## config.mk

```make
export PLATFORM = ihp-sg13g2
export DESIGN_NAME = leve_wb
export DESIGN_NICKNAME = d
export VERILOG_FILES = /design/src/rtl/leve_pkg.sv /design/src/rtl/leve_wb_fifo.sv /design/src/rtl/leve_wb.sv
export SDC_FILE = /design/constraint.sdc
export NUM_CORES = 1
export LEC_CHECK = 0
export BUFFER_PORTS_ARGS = -buffer_cell sg13g2_buf_2
export CAP_MARGIN = 10
export CORE_MARGIN = 17
export CORE_UTILIZATION = 62
export CTS_CLUSTER_DIAMETER = 80
export CTS_CLUSTER_SIZE = 6
export DETAILED_ROUTE_END_ITERATION = 10
export HOLD_SLACK_MARGIN = 0.02
export PLACE_DENSITY = 0.87
export RECOVER_POWER = 50
export SLEW_MARGIN = 0
export SYNTH_ARGS = -nofsm -noshare
export SYNTH_HDL_FRONTEND = slang
export SYNTH_HIERARCHICAL = 1
export SYNTH_SLANG_ARGS = --single-unit
```

## constraint.sdc

```tcl
create_clock -name CLK -period 2.9 [get_ports CLK]
set_input_delay 0.145 -clock CLK [delete_from_list [all_inputs] [get_ports CLK]]
set_output_delay 0.145 -clock CLK [all_outputs]
set_load 0.005 [all_outputs]
```

## src/rtl/leve_pkg.sv

```systemverilog
// Shared types and defaults for the leve writeback stage.
// XLEN normally comes from defs.vh; a 32-bit fallback is defined here when it is not already set.
`ifndef XLEN
`define XLEN 32
`endif

package leve_pkg;
    typedef enum logic [0:0] {
        IDLE = 1'b0,
        RUN  = 1'b1
    } wb_state_t;

    localparam int DEPTH_DEF = 4;
    localparam int VLMAX_DEF = 32;
endpackage

```

## src/rtl/leve_wb_fifo.sv

```systemverilog
// Result FIFO for the writeback stage: DEPTH entries, wrap-bit pointers, synchronous flush.
// A push into a full FIFO succeeds only when a pop happens in the same cycle.
`ifndef XLEN
`define XLEN 32
`endif

module leve_wb_fifo #(
    parameter int W     = 32,
    parameter int DEPTH = 4
) (
    input  logic         clk,
    input  logic         rst,
    input  logic         flush,
    input  logic         push,
    input  logic         pop,
    input  logic [W-1:0] din,
    output logic         full,
    output logic         empty,
    output logic [W-1:0] head
);
    localparam int AW = $clog2(DEPTH);

    logic [W-1:0] mem [DEPTH];
    logic [AW:0]  wr_ptr;
    logic [AW:0]  rd_ptr;
    logic         do_push;
    logic         do_pop;

    // Same index with differing wrap bits means the writer is a full lap ahead.
    assign empty   = (wr_ptr == rd_ptr);
    assign full    = (wr_ptr[AW] != rd_ptr[AW]) && (wr_ptr[AW-1:0] == rd_ptr[AW-1:0]);
    assign do_pop  = pop && !empty;
    assign do_push = push && (!full || do_pop);
    assign head    = mem[rd_ptr[AW-1:0]];

    always_ff @(posedge clk) begin
        if (rst || flush) begin
            wr_ptr <= '0;
            rd_ptr <= '0;
        end else begin
            if (do_push) wr_ptr <= wr_ptr + (AW+1)'(1);
            if (do_pop)  rd_ptr <= rd_ptr + (AW+1)'(1);
        end
    end

    always_ff @(posedge clk) begin
        if (do_push) mem[wr_ptr[AW-1:0]] <= din;
    end
endmodule

```

## src/rtl/leve_wb.sv

```systemverilog
// Vector writeback stage: buffers ALU results and writes them to the register file element by element.
// Optional macro LEVE_WB_BYPASS_EN lets a result reach the register file in its arrival cycle when the FIFO is empty.
`ifndef XLEN
`define XLEN 32
`endif

module leve_wb
    import leve_pkg::*;
#(
    parameter int DEPTH = DEPTH_DEF,
    parameter int VLMAX = VLMAX_DEF
) (
    input  logic                     CLK,
    input  logic                     RST,
    input  logic                     START,
    input  logic [4:0]               VD,
    input  logic [$clog2(VLMAX):0]   VL,
    input  logic                     ALU_OUT_VALID,
    input  logic [`XLEN-1:0]         ALU_OUT,
    input  logic                     VRF_WREADY,
    output logic                     VRF_WE,
    output logic [4:0]               VRF_WREG,
    output logic [$clog2(VLMAX)-1:0] VRF_WIDX,
    output logic [`XLEN-1:0]         VRF_WDATA,
    output logic                     BUSY,
    output logic                     DONE,
    output logic                     ERR_OVF,
    output logic                     ERR_STRAY
);
    localparam int IW = $clog2(VLMAX);

    wb_state_t          state;
    logic [4:0]         vd_q;
    logic [IW:0]        vl_q;
    logic [IW-1:0]      idx;
    logic               done_q;
    logic               ovf_q;
    logic               stray_q;

    logic               run;
    logic               fifo_full;
    logic               fifo_empty;
    logic               fifo_push;
    logic               fifo_pop;
    logic [`XLEN-1:0]   fifo_head;
    logic               fire;
    logic               last;
    logic               flush;

    assign run      = (state == RUN);
    assign fifo_pop = run && !fifo_empty && VRF_WREADY;

`ifdef LEVE_WB_BYPASS_EN
    logic byp;
    assign byp       = run && fifo_empty && ALU_OUT_VALID;
    assign VRF_WE    = run && (!fifo_empty || ALU_OUT_VALID);
    assign VRF_WDATA = !VRF_WE ? '0 : (!fifo_empty ? fifo_head : ALU_OUT);
    // A bypassed result that the register file takes immediately never enters the FIFO.
    assign fifo_push = run && ALU_OUT_VALID && !(byp && VRF_WREADY);
`else
    assign VRF_WE    = run && !fifo_empty;
    assign VRF_WDATA = VRF_WE ? fifo_head : '0;
    assign fifo_push = run && ALU_OUT_VALID;
`endif

    assign fire  = VRF_WE && VRF_WREADY;
    assign last  = ({1'b0, idx} == (vl_q - (IW+1)'(1)));
    // Results still queued past the final element belong to no op; discard them at completion.
    assign flush = fire && last;

    assign VRF_WREG  = vd_q;
    assign VRF_WIDX  = idx;
    assign BUSY      = run;
    assign DONE      = done_q;
    assign ERR_OVF   = ovf_q;
    assign ERR_STRAY = stray_q;

    leve_wb_fifo #(
        .W     (`XLEN),
        .DEPTH (DEPTH)
    ) u_fifo (
        .clk   (CLK),
        .rst   (RST),
        .flush (flush),
        .push  (fifo_push),
        .pop   (fifo_pop),
        .din   (ALU_OUT),
        .full  (fifo_full),
        .empty (fifo_empty),
        .head  (fifo_head)
    );

    always_ff @(posedge CLK) begin
        if (RST) begin
            state   <= IDLE;
            vd_q    <= '0;
            vl_q    <= '0;
            idx     <= '0;
            done_q  <= 1'b0;
            ovf_q   <= 1'b0;
            stray_q <= 1'b0;
        end else begin
            done_q <= 1'b0;
            if (fifo_push && fifo_full && !fifo_pop) ovf_q <= 1'b1;
            if (ALU_OUT_VALID && !run)               stray_q <= 1'b1;
            case (state)
                IDLE: begin
                    if (START) begin
                        if (VL != '0) begin
                            state <= RUN;
                            vd_q  <= VD;
                            vl_q  <= VL;
                            idx   <= '0;
                        end else begin
                            done_q <= 1'b1;
                        end
                    end
                end
                RUN: begin
                    if (fire) begin
                        idx <= idx + IW'(1);
                        if (last) begin
                            state  <= IDLE;
                            done_q <= 1'b1;
                        end
                    end
                end
                default: state <= IDLE;
            endcase
        end
    end
endmodule

```

### Word level (Yosys, flattened, before mapping)

Memory sizes are Yosys's and may differ from the RTL's. A register that Yosys moved wholly into a read port is not among the register bits.
Cells that the tools add are included.

* word-level logic and storage cells: 60
* output and inout bits: 47
* register bits after elaboration: 26
* RAM bits: 128
* memories: 1

Memories
* u_fifo.mem: words 4, width 32, read ports 1, clocked after Yosys merged registers in 1, wr ports 1, RTL line leve_wb_fifo.sv:23 `logic [W-1:0] mem [DEPTH];`

* equal/unequal tests: 7
* reduce and logical (&&, ||, !) cells: 19
* $add $sub $neg: 4
* bitwise operators: 1
* muxes and demuxes: 19

Operator list (number)
* 2-to-1 mux 32 bit: 1
* 2-to-1 mux 5 bit: 3
* logical AND 1 bit: 10
* 2-to-1 mux 1 bit: 10
* case mux 5 bit (2 select lines): 1
* adder 3 x 1 -> 3 bit, second input constant: 2
* equality test 5 x 6 -> 1 bit: 1
* AND reduction 3 bit: 2
* nonzero test 6 bit: 1
* subtractor 6 x 1 -> 6 bit, second input constant: 1
* adder 5 x 1 -> 5 bit, second input constant: 1
* logical NOT 1 bit: 4
* 2-to-1 mux 2 bit: 2
* != test 2 bit, second input constant: 2
* case mux 1 bit (2 select lines): 2
* equality test 3 bit: 1
* equality test 2 bit: 1
* logical OR 1 bit: 2
* != test 2 x 1 -> 1 bit, second input constant: 1
* != test 1 bit: 1
* inverter 1 bit: 1

### Depth between registers and ports, before layout

Gate-level depths: netlist (run 1).

* word-level depth: 9
* depth in mapped cells: 14
* depth with buffers taken out: 9

### Cells and area by module

The synthesis (run 1) kept the hierarchy.

Modules (own cells, without submodules)
* leve_wb_fifo: cells an instance 362, seq. area each 6662.5 um2, area an instance 10937.2 um2, times used 1
* leve_wb: cells an instance 159, seq. area each 979.8 um2, area an instance 2282.5 um2, times used 1

### Least setup slack after synthesis (run 1)

OpenSTA, ideal clock, no wires.

* kind: reg-to-reg
* start point: register u_fifo.wr_ptr[0]
* end point: memory u_fifo.mem[2][10]
* cell stages (with the launch flop): 14
* slack: 1.115 ns
* period minus slack after synthesis: 1.785 ns
* data arrival time: 1.663 ns
* path through: dfrbpq_1 > buf_8 > xnor2_1 > and3_1 > buf_1 > nand3b_1 > buf_2 > inv_1 > inv_1 > and4_1 > buf_4 > nor4_2 > buf_8 > mux2_1

* cells in the longest elaborated chain, start to end: 9
* elaborated cells on any way between the ends: 12
* classes of those cells: eq/ne (2); mux (2); reduce/logical (8)

RTL lines
* from (decl): RTL line leve_wb_fifo.sv:24 `logic [AW:0] wr_ptr;`
* from (signal assigned): RTL line leve_wb_fifo.sv:41 `if (do_push) wr_ptr <= wr_ptr + (AW+1)'(1);`
* equality test 3 bit: RTL line leve_wb_fifo.sv:30 `assign empty = (wr_ptr == rd_ptr);`
* named net fifo_empty: RTL line leve_wb.sv:42 `logic fifo_empty;`
* logical NOT 1 bit: RTL line leve_wb.sv:51 `assign fifo_pop = run && !fifo_empty && VRF_WREADY;`
* logical AND 1 bit (2 in series): RTL line leve_wb.sv:51
* named net fifo_pop: RTL line leve_wb.sv:44 `logic fifo_pop;`
* logical AND 1 bit: RTL line leve_wb_fifo.sv:32 `assign do_pop = pop && !empty;`
* logical OR 1 bit: RTL line leve_wb_fifo.sv:33 `assign do_push = push && (!full || do_pop);`
* logical AND 1 bit: RTL line leve_wb_fifo.sv:33
* 2-to-1 mux 1 bit: RTL line leve_wb_fifo.sv:47 `if (do_push) mem[wr_ptr[AW-1:0]] <= din;`
* 2-to-1 mux 1 bit (implied by the code): RTL line leve_wb_fifo.sv:47
* to (decl): RTL line leve_wb_fifo.sv:23

The timed path passes the listed nets, and every way through them passes these cells.

### Final worst setup path (run 1)

* start point: register u_fifo.wr_ptr[0]
* end point: memory u_fifo.mem[1][24]

Same word-level chain as after synthesis.

==> run_results.csv, run 1 <==
group,metric,value,unit
placement,place_inst,770,
sta,tightest_slew,0.5307,ns
pwr,max-vdd-ir-drop,3.287,mV
sta,relSlewSlack,78.83,%
worst_setup_path,critPathKind,"flop to flop",
grt,grt_pass1_wl,39550,microns
route,routed_via_density,5.785,
logic_synthesis,synth_cells,521,
clocking,cts-hold-fix-buffers,46,
floorplanning,die_area,0.03241,sq mm
placement,portBuffers,94,
placement,place_congestion,0.5319,
run,maxCapViolCount,0,
sta,max_freq,425.6,MHz
sta,fin_crit_sh,81.02,%
pwr,finalPower,6.244,mW
final_layout,layout-drive-gt1-share,14.38,%
sta,fin_setup_tns,0,ns
clocking,cts_tree,"done",
logic_synthesis,syn_area,0.01322,sq mm
floorplanning,dieHeight,180.0,microns
route,drc,0,
logic_synthesis,synth.most_common_cell,"dfrbpq_1",
status,status,"finished, violations left",
floorplanning,rows,38,
logic_synthesis,ys_ff_latch,156,
final_layout,areaGrowthSynthToFinish,30.54,%
sta,drv_fanout,1,
final_layout,antenna_cells,0,
sta,clock_skew,0.005731,ns
grt,grt_overflow,0,
route,dr.pass1.iters,4,
hold_path,hold_class,"primary input to flop",
logic_synthesis,synth_top_cells_by_area,"dfrbpq_1 58%, mux2_1 18%, mux4_1 9.2%, and2_1 2.6%, a21oi_1 1.5%",
final_layout,nNetsFinal,915,
final_layout,finalInstanceArea,0.01726,sq mm
logic_synthesis,yosys_warnings,4,
clocking,cts-htree-levels,5,
placement,placed_area,0.01505,sq mm
sta,rsz0062_at_grt,"false",
logic_synthesis,avgSynthCellArea,25.37,sq um
route,ant_nets,0,
floorplanning,design.core.area,0.02089,sq mm
clocking,cts.sinks,156,
floorplanning,tapCellCount,0,
pwr,p_seq_share,54.7,%
grt,grtUsageTotal,10.58,%
pwr,pwr_density_cell,361.9,mW/mm^2
logic_synthesis,netlist.area_leader.share,57.81,%
worst_setup_path,crit_path_end_kind,"flop",
final_layout,stdcell_count,869,
sta,maxSlewViolCount,0,
pwr,power_switching,1.005,mW
logic_synthesis,synth_common_cells,"156 x dfrbpq_1, 131 x mux2_1, 38 x and2_1",
sta,hold_viol,0,
clocking,clockBufferDepth,3,
placement,dp_hpwl,17010,microns
logic_synthesis,ys_seq_area_share,57.81,%
route,via_count,5027,
pwr,pwr-share-clk,37.8,%
clocking,clockRootBuffer,"buf_8",
clocking,clk_latency,0.37,ns
route,wl_per_cell,29.01,microns
grt,grt_max_degree,17,
clocking,cts_resized,0,
grt,grt_pass1_vias,5580,
worst_setup_path,cp_max_fo,8,
worst_setup_path,cp.arrival,2.59,ns
sta,finalSetupViolCount,0,
clocking,cts_setup_buffers,0,
pwr,power_frac_comb,7.5,%
sta,final.min_clock_period,2.350,ns
logic_synthesis,synthFlopType,"dfrbpq_1",
logic_synthesis,ys_types,31,
clocking,numCtsBuffers,49,
pwr,intPower,5.239,mW
route,drtIter0Drc,202,
sta,hold_slack,0.1712,ns
grt,antenna_found_initial,0,
floorplanning,ioPinCount,95,
floorplanning,start_util,63.28,%
clocking,clk_pin_slew,0.03,ns
worst_setup_path,cp-start-kind,"flop",
route,postRouteWirelength,25210,microns
status,violations,"max-fanout violations",
logic_synthesis,synth_top_cell_by_area,"dfrbpq_1",
pwr,p_leak,375.5,nW
worst_setup_path,worstPathRequired,3.14,ns
pwr,swShare,16.10,%
floorplanning,die_w,180.0,microns
## path summary, 6_finish.rpt
kind | start | end | slack [ns] | cells after the start
worst min-delay path | VRF_WREADY | DONE$_SDFF_PP0_ | 0.17 | 5
worst min register to register | ERR_STRAY$_SDFFE_PP0P_ | ERR_STRAY$_SDFFE_PP0P_ | 0.29 | 2
worst max register to register | u_fifo/wr_ptr[0]$_SDFFE_PP0P_ | u_fifo/mem[1][24]$_DFFE_PP_ | 0.55 | 10
worst max-delay path | u_fifo/wr_ptr[0]$_SDFFE_PP0P_ | u_fifo/mem[1][24]$_DFFE_PP_ | 0.55 | 10
## per-layer routing
metal   part of all wire, %  wire length, microns  GRT usage (%)
Metal2                   55                 13850          28.02
Metal4                  3.9                   985         0.4542
Metal3                   41                 10370          15.43
Metal5                    0                     0              0
## cell type report
type | count | area, sq um
clock buffers | 49 | 1504
tie cells | 156 | 1132
repair buffers | 178 | 1842
multi-input cells | 315 | 5055
clock inverters | 4 | 21.77
fillers | 695 | 3634
flip-flops and latches | 156 | 7642
inverters | 11 | 59.88
## flip-flops by register name, indices dropped and copies added (netlist names), named ones only
name / count
u_fifo/mem: 128
VRF_WREG: 5
BUSY: 1
VRF_WIDX: 5
ERR_OVF: 1
ERR_STRAY: 1
u_fifo/rd_ptr: 3
DONE: 1
u_fifo/wr_ptr: 3
vl_q: 6
## kinds of logic (layout without fill, tap and decap cells)
kind of cell | after synthesis | count (layout) | synth area share, %
AO/OA/AOI/OAI | 36 | 36 | 2.566
XOR/XNOR | 7 | 7 | 0.7686
flip-flops | 156 | 156 | 57.81
buffers and inverters | 48 | 242 | 3.678
other | 2 | 156 | 0.1098
AND/OR/NAND/NOR | 109 | 109 | 7.864
multiplexers | 163 | 163 | 27.20
## power by group through the flow
stage	clock network [mW]	registers, mW	logic [mW]
finish	2.36	3.41	0.470
detailed placement	0	3.43	0.413
CTS	2.37	3.41	0.463
global route	2.48	3.43	0.509
global placement	0	3.42	0.399
floorplan	0	3.38	0.329
## stage by stage
stage | util (%) | setup slack, ns
3_3_place_gp | 72.02 | 0.8480
4_1_cts | 82.92 | 0.6033
2_1_floorplan | - | 1.115
6_report | 82.60 | 0.5504
3_5_place_dp | 72.02 | 0.6706
5_1_grt | 82.60 | 0.3917
## worst max-delay path: stages (launching register included)
cell	delay [ns]
dfrbpq_1	0.24
xnor2_1	0.19
and3_1	0.27
nand3b_1	0.14
inv_1	0.08
inv_1	0.07
and4_1	0.23
or3_1	0.22
buf_1	0.26
buf_1	0.30
mux2_1	0.23
## placed cells by master (no fill, tap or decap), types with 22 or more instances in the layout
master         Yosys  routed
nand2_1           27      27
a21oi_1           22      22
buf_2              9      73
mux2_1           131     131
tiehi              2     156
dlygate4sd3_1      0      46
mux4_1            32      32
buf_8              6      33
and2_1            38      38
dfrbpq_1         156     156
buf_1             16      59
No activity file was read; power rests on OpenSTA's default activity.
==> run 2, diff against run 1 <==
--- a/config.mk
+++ b/config.mk
@@ -5,15 +5,16 @@
 export SDC_FILE = /design/constraint.sdc
 export NUM_CORES = 1
 export LEC_CHECK = 0
+export ABC_AREA = 1
 export BUFFER_PORTS_ARGS = -buffer_cell sg13g2_buf_2
 export CAP_MARGIN = 10
 export CORE_MARGIN = 17
-export CORE_UTILIZATION = 62
+export CORE_UTILIZATION = 59
 export CTS_CLUSTER_DIAMETER = 80
 export CTS_CLUSTER_SIZE = 6
 export DETAILED_ROUTE_END_ITERATION = 10
 export HOLD_SLACK_MARGIN = 0.02
-export PLACE_DENSITY = 0.87
+export PLACE_DENSITY = 0.82
 export RECOVER_POWER = 50
 export SLEW_MARGIN = 0
 export SYNTH_ARGS = -nofsm -noshare
==> constraint.sdc (replaced) <==
create_clock -name CLK -period 2.38 [get_ports CLK]
set_input_delay 0.119 -clock CLK [delete_from_list [all_inputs] [get_ports CLK]]
set_output_delay 0.119 -clock CLK [all_outputs]
set_load 0.005 [all_outputs]
==> run 2 against run 1 <==
Compared with the run above: the flow still finishes with violations (max-fanout violations); area after synthesis is 20% higher; worst setup slack worse by 0.16 ns; largest power group unchanged; critical path depth stayed put; sequential power is 30% higher; critical path type is now flop to primary output; synthesized cell count is 88% higher; hold slack worse by 0.10 ns; die area is 21% higher; via count is 54% higher.
==> run_results.csv, run 2 <==
group,metric,value,unit
floorplanning,die_area,0.03907,sq mm
pwr,power_frac_comb,11.0,%
floorplanning,design.core.area,0.02591,sq mm
sta,maxSlewViolCount,0,
worst_setup_path,cp-start-kind,"flop",
pwr,swShare,19.08,%
placement,portBuffers,94,
logic_synthesis,syn_area,0.01580,sq mm
sta,relSlewSlack,84.07,%
floorplanning,ioPinCount,95,
pwr,p_seq_share,53.9,%
grt,grt_overflow,0,
logic_synthesis,ys_types,26,
sta,final.min_clock_period,1.990,ns
logic_synthesis,avgSynthCellArea,16.14,sq um
floorplanning,dieHeight,197.7,microns
sta,hold_slack,0.06828,ns
route,metal2Wirelength,17750,microns
final_layout,areaGrowthSynthToFinish,23.27,%
logic_synthesis,synthFlopType,"dfrbpq_1",
route,postRouteWirelength,32570,microns
hold_path,min-delay-start,"START",
hold_path,holdPathEnd,"DONE$_SDFF_PP0_",
sta,clock_skew,0.005736,ns
grt,grtUsageTotal,11.37,%
clocking,clockRootBuffer,"buf_8",
route,route.metal3.wl,13410,microns
clocking,clk_latency,0.38,ns
clocking,cts-htree-levels,5,
grt,antenna_found_initial,0,
logic_synthesis,synth_cells,979,
logic_synthesis,netlist.area_leader.share,48.37,%
sta,max_freq,502.4,MHz
logic_synthesis,synth_common_cells,"183 x nand2_2, 156 x dfrbpq_1, 135 x nand2_1",
floorplanning,start_util,60.99,%
grt,grt_max_degree,17,
worst_setup_path,r2r_slack,0.40,ns
final_layout,multi_input_area,0.006432,sq mm
sta,fin_setup_tns,0,ns
worst_setup_path,r2r_start,"u_fifo/wr_ptr[0]$_SDFFE_PP0P_",
hold_path,hold_class,"primary input to flop",
logic_synthesis,synth_compound_area_share,10.13,%
hold_path,hold_path_depth,5,
pwr,max-vdd-ir-drop,12.59,mV
floorplanning,rows,42,
final_layout,layout_common_cells,"174 x nand2_2, 156 x dfrbpq_1, 156 x tiehi, 144 x nand2_1, 137 x buf_1",
worst_setup_path,r2r-end,"u_fifo/mem[0][1]$_DFFE_PP_",
worst_setup_path,r2r_cells,14,
route,drc,0,
placement,place_congestion,0.5537,
final_layout,final_util,75.18,%
logic_synthesis,synth-simple-area-share,30.22,%
logic_synthesis,synth.most_common_cell,"nand2_2",
final_layout,largest_reg_flops,128,
pwr,power_switching,1.574,mW
final_layout,fill_cells,1151,
route,dr.pass1.iters,5,
clocking,cts-hold-fix-buffers,48,
placement,dp_hpwl,23070,microns
route,via_count,7745,
logic_synthesis,yosys_warnings,4,
logic_synthesis,synth.area.mux_share,0,%
route,drtIter0Drc,478,
logic_synthesis,ys_seq_area_share,48.37,%
floorplanning,die_w,197.7,microns
pwr,pwr-share-clk,35.0,%
final_layout,final_common_cell,"nand2_2",
clocking,cts_setup_buffers,0,
route,routed_via_density,5.707,
grt,metal3_usage,16.85,%
route,wl_per_cell,24.00,microns
grt,busiest_layer,"Metal2",
grt,grt_pass1_wl,52340,microns
status,status,"finished, violations left",
pwr,finalPower,8.252,mW
route,dr_wl_metal4,1394,microns
logic_synthesis,synth_top_cell_by_area,"dfrbpq_1",
sta,hold_viol,0,
sta,rsz0062_at_grt,"false",
worst_setup_path,cp_max_fo,8,
clocking,clk_pin_slew,0.02,ns
grt,metal2_usage,29.85,%
sta,tightest_slew,0.3995,ns
clocking,cts.sinks,156,
worst_setup_path,critPathKind,"flop to primary output",
pwr,pwr_density_cell,423.6,mW/mm^2
pwr,intPower,6.677,mW
final_layout,layout-drive-gt1-share,21.52,%
clocking,cts_resized,0,
grt,grt_pass1_vias,7987,
grt,grt.metal4_usage,0.2715,%
logic_synthesis,synth_comb_area_leader,"simple AND/OR/NAND/NOR gates",
logic_synthesis,synth_top_cells_by_area,"dfrbpq_1 48%, nand2_2 13%, nand4_1 6.6%, nand2_1 6.2%, a21oi_1 4.9%",
run,maxCapViolCount,0,
clocking,numCtsBuffers,49,
sta,finalSetupViolCount,0,
route,ant_nets,0,
worst_setup_path,crit_path_end_kind,"primary output",
logic_synthesis,ys_ff_latch,156,
logic_synthesis,yosys.area_share.xor_xnor,0.6431,%
clocking,cts_tree,"done",
final_layout,antenna_cells,0,
status,violations,"max-fanout violations",
worst_setup_path,cp.arrival,1.87,ns
sta,drv_fanout,1,
clocking,clockBufferDepth,3,
sta,fin_crit_sh,83.63,%
final_layout,regArea,0.007642,sq mm
pwr,p_leak,538.9,nW
final_layout,nNetsFinal,1403,
floorplanning,tapCellCount,0,
worst_setup_path,worstPathRequired,2.26,ns
run 2: worst max-delay path, stage by stage, from the launching register on:
cell      delay (ns)
dfrbpq_1        0.24
xor2_1          0.12
nor2_1          0.10
nand2_1         0.12
inv_1           0.05
nand2b_1        0.08
buf_1           0.19
buf_1           0.25
buf_1           0.21
nor2b_1         0.06
buf_2           0.08
run 2: worst max-delay path by stage:
| stage | from | slack [ns] | endpoint |
|---|---|---|---|
| floorplan | u_fifo/wr_ptr[0]$_SDFFE_PP0P_ | 0.89 | u_fifo/mem[0][0]$_DFFE_PP_ |
| global placement | u_fifo/wr_ptr[0]$_SDFFE_PP0P_ | 0.57 | u_fifo/mem[0][19]$_DFFE_PP_ |
| detailed placement | u_fifo/wr_ptr[0]$_SDFFE_PP0P_ | 0.47 | u_fifo/mem[0][12]$_DFFE_PP_ |
| CTS | u_fifo/wr_ptr[0]$_SDFFE_PP0P_ | 0.33 | VRF_WDATA[13] |
| global route | u_fifo/wr_ptr[0]$_SDFFE_PP0P_ | 0.17 | VRF_WDATA[13] |
| finish | u_fifo/wr_ptr[0]$_SDFFE_PP0P_ | 0.39 | VRF_WDATA[3] |
run 2: per-layer routing:
| layer | share of wire, % | up-vias |
|---|---|---|
| Metal1 | - | 3995 |
| Metal2 | 54 | 3516 |
| Metal3 | 41 | 230 |
| Metal4 | 4.3 | 4 |
| Metal5 | 0.052 | - |
run 2: metrics by stage:
step,cells,setup WS [ns],area [sq um]
6_report,1357,0.3895,19480
5_1_grt,1357,0.1659,19480
4_1_cts,1357,0.3307,19590
3_5_place_dp,1256,0.4724,17280
3_3_place_gp,1256,0.5743,17280
2_1_floorplan,1133,0.8889,16920
run 2: cells by family (layout without fill, tap and decap cells):
group,count (synthesis),count (layout)
flops,156,156
simple gates,500,500
xor+xnor,7,7
other cells,2,156
compound gates,170,170
buf+inv,144,368
run 2: area by class of cell:
cell class / instances / share of cell area [%]
sequential: 156 / 39.23
multi-input combinational: 677 / 33.02
timing repair buffer: 253 / 12.37
clock buffer: 49 / 7.722
tie: 156 / 5.812
inverter: 62 / 1.732
clock inverter: 4 / 0.1118
run 2: power groups by stage:
stage,registers [mW],logic (mW),clock network [mW]
6_report,4.45,0.910,2.89
3_3_place_gp,4.46,0.815,0
5_1_grt,4.49,1.01,3.03
4_1_cts,4.45,0.906,2.91
2_1_floorplan,4.41,0.675,0
3_5_place_dp,4.48,0.847,0
==> run 3, diff against run 2 <==
--- a/config.mk
+++ b/config.mk
@@ -9,12 +9,12 @@
 export BUFFER_PORTS_ARGS = -buffer_cell sg13g2_buf_2
 export CAP_MARGIN = 10
 export CORE_MARGIN = 17
-export CORE_UTILIZATION = 59
+export CORE_UTILIZATION = 54
 export CTS_CLUSTER_DIAMETER = 80
 export CTS_CLUSTER_SIZE = 6
 export DETAILED_ROUTE_END_ITERATION = 10
 export HOLD_SLACK_MARGIN = 0.02
-export PLACE_DENSITY = 0.82
+export PLACE_DENSITY = 0.79
 export RECOVER_POWER = 50
 export SLEW_MARGIN = 0
 export SYNTH_ARGS = -nofsm -noshare
==> constraint.sdc (replaced) <==
create_clock -name CLK -period 1.7 [get_ports CLK]
set_input_delay 0.085 -clock CLK [delete_from_list [all_inputs] [get_ports CLK]]
set_output_delay 0.085 -clock CLK [all_outputs]
set_load 0.005 [all_outputs]
==> run 3 against run 2 <==
Compared with the run above: the flow still finishes with violations (max-fanout violations); combinational power up 43%; final cell count up 1.5%; critical path depth up 4; total power up 40%; sequential cell count unchanged; worst setup slack worse by 0.34 ns; wire length up 1.0%; clock skew up 0.0083 ns; die area up 7.6%; utilization down 5.0 points; global-route usage down 0.89 points; non-clock buffer count up 21; critical path type is now flop to flop; highest routed layer unchanged.
==> run_results.csv, run 3 (synthesis gave the netlist of run 2 again) <==
group,metric,value,unit
worst_setup_path,worstPathRequired,1.93,ns
floorplanning,design.core.area,0.02834,sq mm
grt,grtUsageTotal,10.49,%
pwr,pwr-share-clk,35.0,%
route,via_count,7842,
sta,max_freq,604.4,MHz
route,routed_via_density,5.691,
clocking,cts.sinks,156,
worst_setup_path,slowest_delay,0.21,ns
worst_setup_path,cp_max_fo,8,
route,ant_nets,0,
sta,relSlewSlack,84.67,%
pwr,max-vdd-ir-drop,20.07,mV
worst_setup_path,cpMaxStageDelayCell,"dfrbpq_1",
pwr,power_frac_comb,11.2,%
final_layout,antenna_cells,0,
pwr,power_switching,2.202,mW
route,postRouteWirelength,32910,microns
route,wl_per_cell,23.88,microns
grt,grt_pass1_wl,51730,microns
route,dr.pass1.iters,5,
pwr,pwr_density_cell,581.8,mW/mm^2
floorplanning,start_util,55.76,%
clocking,numCtsBuffers,49,
clocking,clk_pin_slew,0.03,ns
final_layout,nNetsFinal,1424,
placement,portBuffers,94,
run,maxCapViolCount,0,
route,drtIter0Drc,475,
pwr,p_seq_share,53.7,%
clocking,clk_latency,0.38,ns
final_layout,largest_reg_flops,128,
grt,grt_overflow,0,
placement,place_congestion,0.5827,
worst_setup_path,critPathKind,"flop to flop",
pwr,intPower,9.371,mW
worst_setup_path,cp-start-kind,"flop",
floorplanning,ioPinCount,95,
floorplanning,die_w,205.1,microns
floorplanning,die_area,0.04205,sq mm
sta,clock_skew,0.01404,ns
clocking,clockRootBuffer,"buf_8",
sta,drv_fanout,1,
pwr,swShare,19.03,%
status,violations,"max-fanout violations",
sta,fin_crit_sh,97.32,%
final_layout,layout-drive-gt1-share,26.49,%
sta,hold_viol,0,
pwr,p_leak,669.4,nW
final_layout,areaGrowthSynthToFinish,25.89,%
placement,place_ws,0.05167,ns
grt,antenna_found_initial,0,
worst_setup_path,path_cells,"xor2_1 > nor2_2 > nand2_2 > inv_1 > nand2b_2 > nor2b_2 > inv_1 > nand3_1 > buf_2 > nand2_2 > buf_8 > buf_4 > nand2_1 > o21ai_1",
floorplanning,dieHeight,205.1,microns
clocking,clockBufferDepth,3,
floorplanning,rows,44,
floorplanning,tapCellCount,0,
sta,finalSetupViolCount,0,
worst_setup_path,crit_path_end_kind,"flop",
hold_path,hold_class,"primary input to flop",
clocking,cts-htree-levels,5,
worst_setup_path,cp.arrival,1.89,ns
worst_setup_path,r2r_slack,0.05,ns
status,status,"finished, violations left",
placement,place_inst,1268,
sta,tightest_slew,0.3843,ns
placement,dp_hpwl,23910,microns
final_layout,final_common_cell,"nand2_2",
grt,grt_pass1_vias,7988,
sta,final.min_clock_period,1.655,ns
final_layout,fill_cells,1327,
clocking,cts_tree,"done",
final_layout,stdcell_count,1378,
route,drc,0,
sta,setup_ws,0.04548,ns
final_layout,layout_common_cells,"184 x nand2_2, 156 x tiehi, 154 x dfrbpq_1, 134 x nand2_1, 106 x buf_1",
grt,grt_max_degree,17,
sta,maxSlewViolCount,0,
run 3: cell count changes in the layout (fill, tap and decap cells not counted), sizes merged:
cell / previous run / this run
buf: 254 / 277
dlygate4sd3: 48 / 46
run 3: layout make-up:
| cell class | instances | area [sq um] | area share (%) |
|---|---|---|---|
| Clock inverter | 4 | 21.77 | 0.1094 |
| Sequential cell | 156 | 7646 | 38.43 |
| Clock buffer | 49 | 1504 | 7.561 |
| Multi-Input combinational cell | 677 | 6492 | 32.63 |
| Timing Repair Buffer | 274 | 2756 | 13.85 |
| Inverter | 62 | 341.1 | 1.715 |
| Tie cell | 156 | 1132 | 5.691 |
run 3: timing repair:
| action | in CTS | in global routing |
|---|---|---|
| pin swaps | 1 | 2 |
| setup endpoints to repair | 29 | 144 |
| resized for setup | 8 | 24 |
| endpoints found under the hold margin | 145 | 0 |
| setup buffers | 1 | 10 |
| hold buffers | 46 | 0 |
run 3: critical path: cells and delay by family (launching register included):
| kind | cells | cell delay, ns |
|---|---|---|
| AOI/OAI and AO/OA | 1 | 0.07 |
| DFF | 1 | 0.21 |
| xor gates and xnor gates | 1 | 0.13 |
| buffers and inverters | 5 | 0.44 |
| and+or+nand+nor | 7 | 0.66 |
run 3: stage by stage:
stage	setup TNS [ns]	area [sq um]	hold WS [ns]	power, mW	util (%)
5_1_grt	-0.6751	19890	0.09054	11.96	70.19
6_report	0	19890	0.09963	11.57	70.19
4_1_cts	0	19750	0.1647	11.57	69.69
3_3_place_gp	0	17450	0.2545	7.396	61.56
2_1_floorplan	0	16920	0.1377	7.119	-
3_5_place_dp	0	17450	0.2587	7.456	61.56
run 3: layer usage:
layer	global-route usage [%]	wire length, microns	up-vias
Metal5	0	7	-
Metal4	0.4851	1440	2
Metal3	16.14	13990	243
Metal2	26.51	17470	3567
Metal1	-	-	4030
run 3: worst paths after layout:
kind	start	end	cells after the start
setup / recovery	u_fifo/wr_ptr[1]$_SDFFE_PP0P_	u_fifo/mem[3][10]$_DFFE_PP_	14
hold / removal	VRF_WREADY	u_fifo/rd_ptr[2]$_SDFFE_PP0P_	5
setup reg to reg	u_fifo/wr_ptr[1]$_SDFFE_PP0P_	u_fifo/mem[3][10]$_DFFE_PP_	14
hold reg to reg	VRF_WREG[4]$_SDFFE_PP0P_	VRF_WREG[4]$_SDFFE_PP0P_	2
run 3: power groups by stage:
stage	sequential, mW	combinational, mW	clock (mW)
after floorplan	6.18	0.944	0
after global placement	6.23	1.16	0
after detailed placement	6.25	1.20	0
after CTS	6.22	1.28	4.07
after global routing	6.27	1.45	4.24
final	6.22	1.30	4.05
